[src/rtl/bpu_dyn.sv]
// Fetch-stage branch predictor: pre-decodes JAL/Bxx, predicts direction (static BTFN or 2-bit PHT),
// issues a registered redirect and discards wrong-path fetch responses after a taken prediction or flush.
module bpu_dyn #(
  parameter int ADDR_W    = 32,
  parameter int PHT_ENTRY = 64,
  parameter int MODE      = 1,
  parameter int MAX_OUTST = 2,
  parameter int CNT_INIT  = 1
) (
  input  logic              clk,
  input  logic              rst,
  input  logic [ADDR_W-1:0] pc_i,
  input  logic [31:0]       ins_i,
  input  logic              req_vld_i,
  input  logic              req_rdy_i,
  input  logic              rsp_vld_i,
  output logic              rsp_rdy_o,
  output logic              rsp_vld_o,
  input  logic              rsp_rdy_i,
  output logic              prdt_taken_o,
  output logic              redirect_o,
  output logic [ADDR_W-1:0] redirect_pc_o,
  input  logic              flush_i,
  input  logic              upd_vld_i,
  input  logic [ADDR_W-1:0] upd_pc_i,
  input  logic              upd_taken_i
);
  localparam int IDX_W = $clog2(PHT_ENTRY);
  localparam int CNT_W = $clog2(MAX_OUTST + 1);
  localparam logic [6:0] OP_JAL = 7'b1101111;
  localparam logic [6:0] OP_BXX = 7'b1100011;

  function automatic logic [1:0] sat_upd(input logic [1:0] cnt, input logic taken);
    if (taken) return (cnt == 2'b11) ? cnt : cnt + 2'b01;
    else       return (cnt == 2'b00) ? cnt : cnt - 2'b01;
  endfunction

  logic                     is_jal, is_bxx, dir, pred;
  logic signed [ADDR_W-1:0] j_imm, b_imm, imm;
  logic [ADDR_W-1:0]        target;
  logic                     req_fire, rsp_fire, drop, drop_pend, taken_acc;
  logic [CNT_W-1:0]         out_cnt, out_nxt, drop_cnt;
  logic                     redirect_p1;
  logic [ADDR_W-1:0]        redirect_pc_p1;
  logic                     unused_upd;

  // p0: decode, target and direction for the response currently on the bus
  assign is_jal = (ins_i[6:0] == OP_JAL);
  assign is_bxx = (ins_i[6:0] == OP_BXX);
  assign j_imm  = {{(ADDR_W-20){ins_i[31]}}, ins_i[19:12], ins_i[20], ins_i[30:21], 1'b0};
  assign b_imm  = {{(ADDR_W-12){ins_i[31]}}, ins_i[7], ins_i[30:25], ins_i[11:8], 1'b0};
  assign imm    = is_jal ? j_imm : b_imm;
  assign target = pc_i + $unsigned(imm);

  generate
    if (MODE == 1) begin : g_pht
      logic [1:0]       pht [PHT_ENTRY];
      logic [IDX_W-1:0] rd_idx, wr_idx;
      assign rd_idx = pc_i[IDX_W+1:2];
      assign wr_idx = upd_pc_i[IDX_W+1:2];
      assign dir    = pht[rd_idx][1];
      assign unused_upd = ^{upd_pc_i[ADDR_W-1:IDX_W+2], upd_pc_i[1:0]};

      always_ff @(posedge clk) begin
        if (rst) begin
          for (int i = 0; i < PHT_ENTRY; i++) pht[i] <= CNT_INIT[1:0];
        end else if (upd_vld_i) begin
          pht[wr_idx] <= sat_upd(pht[wr_idx], upd_taken_i);
        end
      end
    end else begin : g_btfn
      assign dir        = ins_i[31];
      assign unused_upd = ^{upd_vld_i, upd_taken_i, upd_pc_i};
    end
  endgenerate

  assign pred = is_jal | (is_bxx & dir);

  // Handshake passthrough; wrong-path responses are swallowed with ready held high
  assign drop_pend    = (drop_cnt != '0);
  assign drop         = flush_i | drop_pend;
  assign rsp_vld_o    = rsp_vld_i & ~drop;
  assign rsp_rdy_o    = drop ? 1'b1 : rsp_rdy_i;
  assign prdt_taken_o = rsp_vld_o & pred;

  assign req_fire  = req_vld_i & req_rdy_i;
  assign rsp_fire  = rsp_vld_i & rsp_rdy_o;
  assign taken_acc = rsp_vld_o & rsp_rdy_i & pred & ~flush_i;

  always_comb begin
    out_nxt = out_cnt;
    case ({req_fire, rsp_fire})
      2'b10:   out_nxt = out_cnt + CNT_W'(1);
      2'b01:   out_nxt = out_cnt - CNT_W'(1);
      default: out_nxt = out_cnt;
    endcase
  end

  // p1: redirect register and in-flight / drop bookkeeping
  always_ff @(posedge clk) begin
    if (rst) begin
      out_cnt        <= '0;
      drop_cnt       <= '0;
      redirect_p1    <= 1'b0;
      redirect_pc_p1 <= '0;
    end else begin
      out_cnt     <= out_nxt;
      redirect_p1 <= taken_acc;
      if (taken_acc) redirect_pc_p1 <= target;
      if (flush_i)
        drop_cnt <= out_cnt - CNT_W'(rsp_vld_i);
      else if (taken_acc)
        drop_cnt <= out_cnt - CNT_W'(1) + CNT_W'(req_fire);
      else if (drop_pend && rsp_vld_i)
        drop_cnt <= drop_cnt - CNT_W'(1);
    end
  end

  assign redirect_o    = redirect_p1;
  assign redirect_pc_o = redirect_pc_p1;

  a_no_overflow: assert property (@(posedge clk) disable iff (rst)
    !(req_fire && !rsp_fire && out_cnt == CNT_W'(MAX_OUTST)));
  a_no_underflow: assert property (@(posedge clk) disable iff (rst)
    !(rsp_fire && !req_fire && out_cnt == '0));
endmodule

[config.mk]
export PLATFORM = asap7
export DESIGN_NAME = bpu_dyn
export DESIGN_NICKNAME = d
export VERILOG_FILES = /design/src/rtl/bpu_dyn.sv
export SDC_FILE = /design/constraint.sdc
export NUM_CORES = 1
export LEC_CHECK = 0
export BUFFER_PORTS_ARGS = -buffer_cell BUFx2_ASAP7_75t_R
export CORE_MARGIN = 2.5
export CORE_UTILIZATION = 30
export CORNER = BC
export DETAILED_ROUTE_END_ITERATION = 8
export PLACE_DENSITY = 0.54
export SKIP_CTS_REPAIR_TIMING = 1
export SLEW_MARGIN = 20
export SYNTH_ARGS = -nofsm -noshare
export SYNTH_HDL_FRONTEND = slang
export SYNTH_SLANG_ARGS = --single-unit
[constraint.sdc]
# times in ps, capacitances in fF
create_clock -name clk -period 1040 [get_ports clk]
set_clock_uncertainty 5 [all_clocks]
set_input_delay 260 -clock clk [delete_from_list [all_inputs] [get_ports clk]]
set_output_delay 260 -clock clk [all_outputs]
set_load 1 [all_outputs]
==> qor.csv, run 1 <==
metric,value,unit
peakVddDrop,0.00181,V
yosysWarningCount,1,
area_growth_syn_to_layout,8.84,%
crit_family,compound AO/OA/AOI/OAI gates,
die_y,28.9,µm
holdPathEnd,g_pht.pht[23][0],
dp.cells,1595,
period_share,82.3,%
power_frac_seq,35.5,%
final.setup.tns,0,ps
drtIter0Drc,313,
io_buffers,114,
cts.sinks,165,
period_needed,856,ps
final_util,33.3,%
drt_pass1_iterations,4,
hp-class,flop to flop,
pin_count,141,
finalMaxSlewViolations,0,
layout_commonest_cell,DFFHQNx1,
power_switching,0.000190,W
grt_pass1_vias,11415,
gp_congestion,0.549,
synth_comb_area_leader,compound AO/OA/AOI/OAI gates,
path_cells,BUFx2 > OA211x2 > OR3x1 > AO21x1 > AND4x1 > AO221x1 > BUFx2,
synth_compound_area_share,32.1,%
timing.hold.ws,40.6,ps
chipWidth,28.9,µm
cts_buffers,17,
cts_tree,built,
synthSimpleGateAreaFrac,23.9,%
path_buf_inv,2,
critPathKind,input pin to output pin,
synth_cell_types,42,
min_from,g_pht.pht[23][0],
worstPathArrival,591,ps
postSynthAreaPerCell,0.122,µm²
startpoint_type,input pin,
min_delay_path_depth,2,
netlist_area,171,µm²
clk_pin_slew,11,ps
timing.rr.start,drop_cnt[0],
r2r_slack,652,ps
synth.yosys.seq_area_share,28.2,%
worst_pin_slew,254,ps
synth_xor_area_share,6.32,%
p_leak,128,nW
fmax,1170,MHz
yosys_register_bits,165,
mostFrequentLayoutCells,"DFFHQNx1 (165), INVx1 (155), OA21x2 (136)",
initial_utilization,30.6,%
p_sw_share,27.5,%
setup_viol,0,
crit_path_frequent_cell,BUFx2,
core_area,559,µm²
cp_data_required_time,775,ps
final_cells,1629,
r2r_end,redirect_pc_o[29],
drc_errors,0,
drive_gt1_share,36.6,%
grt_max_degree,70,
grtUsageTotal,6.57,%
power.density,3720,mW/mm²
combinationalPowerShare,18.9,%
wl_per_cell,2.87,µm
syn-num-nets,1507,
r2r.worst_path.cells,9,
cts-root-buf,BUFx8,
grt_setup_unrepaired,false,
die_area,833,µm²
synth-main-ff-cell,DFFHQNx1,
slew_headroom,20.6,%
synthCells,1401,
ant_nets,0,
drv_cap,0,
hold_violations,0,
cpPeakStageDelay,64,ps
finalWirelength,4670,µm
clockBufferDepth,2,
outcome,"complete, no violations",
yosys.area_share.adder,1.27,%
hpwl,3310,µm
nets,1548,
p_int,0.000501,W
clk_latency,71,ps
core.rowCount,87,
via_per_inst,8.08,
htree_levels,4,
total_power,0.000691,W
grt_pass1_wl,6830,µm
synthArstFlopShare,0,%
grt_overflow,0,
cp_max_fo,69,
crit_path_top_delay_cell,BUFx2,
vias,13163,
pwr-share-clk,45.6,%
cp-end-kind,output pin,
antenna-diode-count,0,
## final cells by class
| cell class | count | area (µm²) |
|---|---|---|
| clock inverter | 9 | 1.34 |
| tap | 174 | 5.07 |
| timing repair buffer | 119 | 9.21 |
| multi-input combinational | 983 | 109 |
| clock buffer | 23 | 6.84 |
| inverter | 156 | 6.84 |
| fill | 2637 | 373 |
| sequential | 165 | 48.1 |
## Yosys cell counts (2+ instances only)
| library cell | instances | area share [%] |
|---|---|---|
| DFFHQNx1 | 165 | 28 |
| AND4x1 | 19 | 1.1 |
| OAI22x1 | 49 | 4.2 |
| OR3x1 | 92 | 4.7 |
| XNOR2x2 | 31 | 2.9 |
| OA222x2 | 4 | 0.41 |
| INVx1 | 156 | 4.0 |
| AO31x2 | 2 | 0.27 |
| OR2x2 | 14 | 0.72 |
| OA31x2 | 4 | 0.51 |
| MAJx2 | 15 | 1.2 |
| OR5x1 | 2 | 0.14 |
| BUFx3 | 21 | 1.1 |
| OAI21x1 | 55 | 3.8 |
| AND3x1 | 59 | 3.0 |
| NAND2x1 | 89 | 4.6 |
| AO21x2 | 3 | 0.18 |
| NOR3x1 | 3 | 0.28 |
| NOR2x1 | 25 | 1.3 |
| OA22x2 | 11 | 0.94 |
| AO22x1 | 8 | 0.61 |
| OA21x2 | 136 | 8.1 |
| AO211x2 | 3 | 0.41 |
| AND2x2 | 50 | 2.6 |
| AO221x1 | 6 | 0.51 |
| XOR2x2 | 32 | 3.0 |
| AO32x1 | 3 | 0.20 |
| AOI21x1 | 11 | 0.75 |
| NAND3x1 | 44 | 4.1 |
| AOI211x1 | 6 | 0.61 |
| BUFx2 | 76 | 3.2 |
| AND5x1 | 6 | 0.41 |
| OR4x1 | 14 | 0.84 |
| XNOR2x1 | 4 | 0.41 |
| OA211x2 | 71 | 4.8 |
| AO21x1 | 106 | 5.4 |
## routing by layer
metal / GRT usage, % / routed length [µm] / part of all wire (%)
M7: 0 / 0 / 0
M5: 2.15 / 209 / 4.5
M3: 12.5 / 2150 / 46
M4: 1.68 / 367 / 7.9
M6: 0 / 0 / 0
M2: 15.6 / 1940 / 42
## state kept, by name (all words and copies together) (netlist names)
signal	flops
drop_cnt	2
g_pht.pht	128
redirect_pc_o	32
redirect_o	1
out_cnt	2
## power groups by stage
| stage | Sequential, W | Clock (W) | Combinational [W] |
|---|---|---|---|
| 2_1_floorplan | 0.000253 | 0 | 0.000108 |
| 3_3_place_gp | 0.000253 | 0 | 0.000129 |
| 3_5_place_dp | 0.000253 | 0 | 0.000129 |
| 4_1_cts | 0.000246 | 0.000316 | 0.000130 |
| 5_1_grt | 0.000245 | 0.000325 | 0.000136 |
| 6_report | 0.000245 | 0.000315 | 0.000130 |
## per-stage QoR
stage               worst slack [ps]  cell area, µm²
floorplan                        324             171
global placement                 205             177
detailed placement               204             177
CTS                              204             185
global route                     180             186
finish                           184             186
## worst max-delay path by stage
stage | from | endpoint | slack, ps | cells past startpoint
2_1_floorplan | pc_i[2] | prdt_taken_o | 324 | 9
3_3_place_gp | pc_i[2] | prdt_taken_o | 205 | 7
3_5_place_dp | pc_i[2] | prdt_taken_o | 204 | 7
4_1_cts | pc_i[2] | prdt_taken_o | 204 | 7
5_1_grt | pc_i[2] | prdt_taken_o | 180 | 7
6_report | pc_i[2] | prdt_taken_o | 184 | 7
## cells by family after synthesis
kind of cell,count (synthesis)
AO/OA/AOI/OAI,481
AND/OR/NAND/NOR,419
buffers and inverters,253
flip-flops,165
XOR/XNOR,67
adder cells (fa/ha/maj),16
## worst register-to-register path, stage delays in order (launching register included)
cell and delay, ps:
DFFHQNx1 50, AND4x1 39, AND3x1 25, AND3x1 28
AND4x1 26, AO221x1 66, NAND2x1 65, OR3x1 42
AOI21x1 10, AO211x2 22
No activity file was read; power rests on OpenSTA's default activity.
==> run 2, diff against run 1 <==
Clock period 1040 ps to 797 ps, I/O delays scaled along.
==> run 2 against run 1 <==
Compared with the run above: clock power grew 27%; setup slack lost 71 ps; die area is the same; flip-flop and latch count is the same; final cell count grew 0.18%; non-clock buffer count grew 3; global-route usage is essentially flat; combinational power grew 29%; wire length grew 0.49%; power grew 28%; first-iteration DRC count shrank 12%; utilization grew 0.070 points; largest cell class unchanged.
==> qor.csv, run 2 (same netlist as run 1, synthesis figures left out) <==
metric,value,unit,change
peakVddDrop,0.00311,V,+72%
vias,13151,,-0.091%
fmax,1460,MHz,
grt_pass1_vias,11470,,+0.48%
hpwl,3350,µm,+1.5%
slew_headroom,27.4,%,+6.7 points
core.rowCount,87,,unchanged
drtIter0Drc,274,,-12%
dp_slack,112,ps,-92.0 ps
setup_viol,0,,unchanged
initial_utilization,30.6,%,unchanged
finalMaxSlewViolations,0,,unchanged
cts.sinks,165,,unchanged
largest_register_ffs,128,,unchanged
finalWirelength,4690,µm,+0.49%
fin_ws,113,ps,-71.4 ps
hp-class,flop to flop,,
cts_buffers,17,,unchanged
die_area,833,µm²,unchanged
drt_pass1_iterations,4,,unchanged
drv_cap,0,,unchanged
dp.cells,1600,,+0.31%
layout_commonest_cell,DFFHQNx1,,
r2r.worst_path.cells,9,,unchanged
clk_latency,62,ps,-8 ps
grt_max_degree,65,,-7.1%
nets,1551,,+0.19%
regArea,48.1,µm²,unchanged
cts_tree,built,,
grtUsageTotal,6.55,%,-0.023 points
area_growth_syn_to_layout,9.07,%,
dr_wl_m3,2150,µm,+0.19%
grt_pass1_wl,6810,µm,-0.29%
cp_data_required_time,593,ps,-182 ps
outcome,"complete, no violations",,
crit_path_end,prdt_taken_o,,
mostFrequentLayoutCells,"DFFHQNx1 (165), INVx1 (155), OA21x2 (136)",,
worstPathArrival,480,ps,-111 ps
critPathKind,input pin to output pin,,
period_share,85.8,%,
worst_pin_slew,232,ps,-21.6 ps
period_needed,684,ps,
io_buffers,114,,unchanged
final_cells,1632,,+0.18%
wl_m2,1930,µm,-0.62%
cts-root-buf,BUFx8,,
p_leak,128,nW,-0.27%
antenna-diode-count,0,,unchanged
r2r_end,redirect_pc_o[29],,
multi_input_area,109,µm²,unchanged
core_area,559,µm²,unchanged
crit_path_start,pc_i[3],,
cp-end-kind,output pin,,
timing.rr.start,drop_cnt[0],,
via_per_inst,8.06,,-0.27%
chipWidth,28.9,µm,unchanged
htree_levels,4,,unchanged
grt_overflow,0,,unchanged
clockBufferDepth,2,,unchanged
gp_congestion,0.553,,+0.75%
r2r_slack,448,ps,-204 ps
min_from,g_pht.pht[29][0],,
ant_nets,0,,unchanged
startpoint_type,input pin,,
clk_pin_slew,11,ps,about the same
grt_setup_unrepaired,false,,
largest-register,g_pht.pht,,
final.setup.tns,0,ps,unchanged
hold_violations,0,,unchanged
filler_cell_count,2632,,-0.19%
die_y,28.9,µm,unchanged
cp_max_fo,22,,-68%
drc_errors,0,,unchanged
m4_length,403,µm,+9.8%
drive_gt1_share,36.7,%,+0.13 points
total_power,0.000886,W,+28%
pin_count,141,,unchanged
wl_per_cell,2.88,µm,+0.31%
power.density,4760,mW/mm²,+28%
run 2: cell count changes in the layout (fill, tap and decap cells not counted), moves of 2 or more:
| cell | change |
|---|---|
| INVx5 | -2 |
| CKINVDCx6p67 | +2 |
| BUFx3 | +4 |
| BUFx16f | -2 |
run 2: final cells by class:
cell class	instances	share of cell area, %
multi-input combinational	983	58.3
sequential	165	25.8
timing repair buffer	122	4.87
inverter	156	3.67
clock buffer	22	3.37
tap	174	2.72
clock inverter	10	1.31
run 2: metal layers:
layer | track usage (%) | vias up
M5 | 2.08 | 2
M3 | 12.5 | 633
M7 | 0 | -
M1 | - | 5020
M4 | 1.76 | 114
M6 | 0 | 0
M2 | 15.5 | 7382
run 2: critical path, cell delays in order:
cell	delay, ps
BUFx2	31
INVx1	56
OA211x2	51
OR3x1	21
AND3x1	16
OR3x1	23
AO221x1	25
BUFx3	25
BUFx2	23
run 2: worst min-delay path by stage:
stage,endpoint,slack [ps],cells past startpoint
after floorplan,g_pht.pht[29][0],39,2
after global placement,g_pht.pht[27][0],40,2
after detailed placement,g_pht.pht[27][0],40,2
after CTS,g_pht.pht[27][0],41,2
after global routing,g_pht.pht[27][0],41,2
final,g_pht.pht[29][0],41,2
run 2: where the power goes:
part | switching (W) | total (W) | internal [W]
Combinational | 0.0000918 | 0.000168 | 0.0000759
Sequential | 0.00000346 | 0.000320 | 0.000317
Clock | 0.000162 | 0.000399 | 0.000236
Total | 0.000258 | 0.000886 | 0.000629
run 2: through the flow:
stage,hold slack [ps],instance area [µm²],util (%)
final,41.0,186,33.3
after global routing,41.2,186,33.3
after CTS,40.7,186,33.3
after detailed placement,40.4,178,31.8
after global placement,40.0,178,31.8
after floorplan,38.6,171,-
==> run 3, diff against run 2 <==
Settings changed: CORE_MARGIN 2.5 to 1, CTS_CLUSTER_DIAMETER set to 5.
==> run 3 against run 2 <==
Compared with the run above: flip-flop and latch count stayed put; largest cell class unchanged; wire length is 4.2% lower; clock-buffer cell count is 1 lower; worst hold slack worse by 0.47 ps; combinational power hardly changed; die area is 20% lower; sequential share of layout area stayed put; maximum frequency is 3.0% higher; via count hardly changed.
==> qor.csv, run 3 (same netlist as run 1, synthesis figures left out) <==
metric,value,unit,change
outcome,"complete, no violations",,
drv_cap,0,,unchanged
finalMaxSlewViolations,0,,unchanged
p_sw_share,28.5,%,-0.59 points
largest-register,g_pht.pht,,
timing.hold.ws,40.5,ps,-0.467 ps
finalWirelength,4500,µm,-4.2%
cp_data_required_time,593,ps,about the same
slew_headroom,21.4,%,-5.9 points
period_share,83.3,%,-2.5 points
vias,13145,,-0.046%
io_buffers,114,,unchanged
grt_overflow,0,,unchanged
area_growth_syn_to_layout,9.07,%,unchanged
startpoint_type,input pin,,
power.density,4810,mW/mm²,+1.1%
die_y,25.9,µm,-10%
wl_per_cell,2.75,µm,-4.3%
via_per_inst,8.04,,-0.17%
period_needed,664,ps,-20.1 ps
total_power,0.000896,W,+1.1%
clk_pin_slew,17,ps,+6 ps
gp_congestion,0.570,,+3.1%
worstPathArrival,460,ps,-20 ps
grt_pass1_wl,6660,µm,-2.3%
crit_path_top_delay_cell,INVx1,,
largest_register_ffs,128,,unchanged
power_switching,0.000255,W,-0.94%
final_cells,1634,,+0.12%
cts.sinks,165,,unchanged
combinationalPowerShare,18.8,%,about the same
p_leak,128,nW,+0.36%
worst_pin_slew,251,ps,+19.0 ps
path_cells,BUFx2 > INVx1 > OA211x2 > OR3x1 > AND3x1 > OR3x1 > AO221x1 > BUFx2,,
cp_max_fo,22,,unchanged
cts_tree,built,,
antenna-diode-count,0,,unchanged
peakVddDrop,0.00227,V,-27%
hp-class,flop to flop,,
layout_commonest_cell,DFFHQNx1,,
grt_max_degree,86,,+32%
cts-root-buf,BUFx8,,
nets,1551,,unchanged
core.rowCount,88,,+1.1%
clk_latency,64,ps,+2 ps
clockBufferDepth,2,,unchanged
grt_pass1_vias,11584,,+0.99%
setup_viol,0,,unchanged
cp-end-kind,output pin,,
pin_count,141,,unchanged
final.setup.tns,0,ps,unchanged
dp.cells,1602,,+0.13%
power_frac_seq,35.7,%,-0.4 points
chipWidth,25.9,µm,-10%
grt_setup_unrepaired,false,,
grtUsageTotal,7.94,%,+1.4 points
core_area,566,µm²,+1.1%
pwr-share-clk,45.5,%,+0.5 points
drtIter0Drc,259,,-5.5%
mostFrequentLayoutCells,"DFFHQNx1 (165), INVx1 (155), OA21x2 (136)",,
drt_pass1_iterations,6,,+2
cpPeakStageDelay,58,ps,+3 ps
htree_levels,4,,unchanged
die_area,669,µm²,-20%
hold_violations,0,,unchanged
final_util,32.9,%,-0.38 points
p_int,0.000641,W,+2.0%
fmax,1510,MHz,+3.0%
initial_utilization,30.2,%,-0.35 points
hpwl,3140,µm,-6.5%
drive_gt1_share,36.7,%,unchanged
drc_errors,0,,unchanged
cts_buffers,17,,unchanged
ant_nets,0,,unchanged
critPathKind,input pin to output pin,,
## run 3: changes by cell type in the layout (fill, tap and decap cells not counted)
cell and change:
INVx5 +2, BUFx6f +2, BUFx2 -1, CKINVDCx8 +1
BUFx4f -1, BUFx24 +1, INVx3 +1, CKINVDCx10 -1
CKINVDCx6p67 -1, BUFx3 -2, CKINVDCx5p33 -1
## run 3: per-layer routing
layer	vias up	wire length, µm	global-route usage, %
M7	-	0	0
M6	0	0	0
M5	0	117	1.77
M4	90	300	1.77
M3	626	2220	16.2
M2	7410	1860	18.7
M1	5019	-	-
## run 3: stage by stage
stage / setup slack, ps / instance area (µm²)
global route: 127 / 186
global placement: 136 / 178
CTS: 133 / 186
finish: 133 / 186
floorplan: 203 / 171
detailed placement: 133 / 178
## run 3: critical path, delay by kind of cell
| kind | cells | cell delay, ps |
|---|---|---|
| compound gates | 2 | 83 |
| buf+inv | 3 | 110 |
| simple gates | 3 | 56 |
## run 3: cell type report
class | instances | area, µm²
inverters | 156 | 6.84
fillers | 2649 | 379
well taps | 176 | 5.13
flip-flops and latches | 165 | 48.1
multi-input cells | 983 | 109
clock buffers | 21 | 6.53
clock inverters | 11 | 2.01
repair buffers | 122 | 9.19
## run 3: power by group through the flow
stage	registers [W]	logic [W]	clock network (W)
after floorplan	0.000330	0.000141	0
after global placement	0.000330	0.000169	0
after detailed placement	0.000330	0.000169	0
after CTS	0.000320	0.000169	0.000411
after global routing	0.000320	0.000176	0.000422
final	0.000320	0.000169	0.000408
## run 3: worst paths after layout
kind / start / end / slack (ps) / cells after the start
worst max-delay path: pc_i[3] / prdt_taken_o / 133 / 8
worst max register to register: drop_cnt[1] / redirect_pc_o[29] / 444 / 10
worst min-delay path: g_pht.pht[19][0] / g_pht.pht[19][0] / 41 / 2
worst min register to register: g_pht.pht[19][0] / g_pht.pht[19][0] / 41 / 2
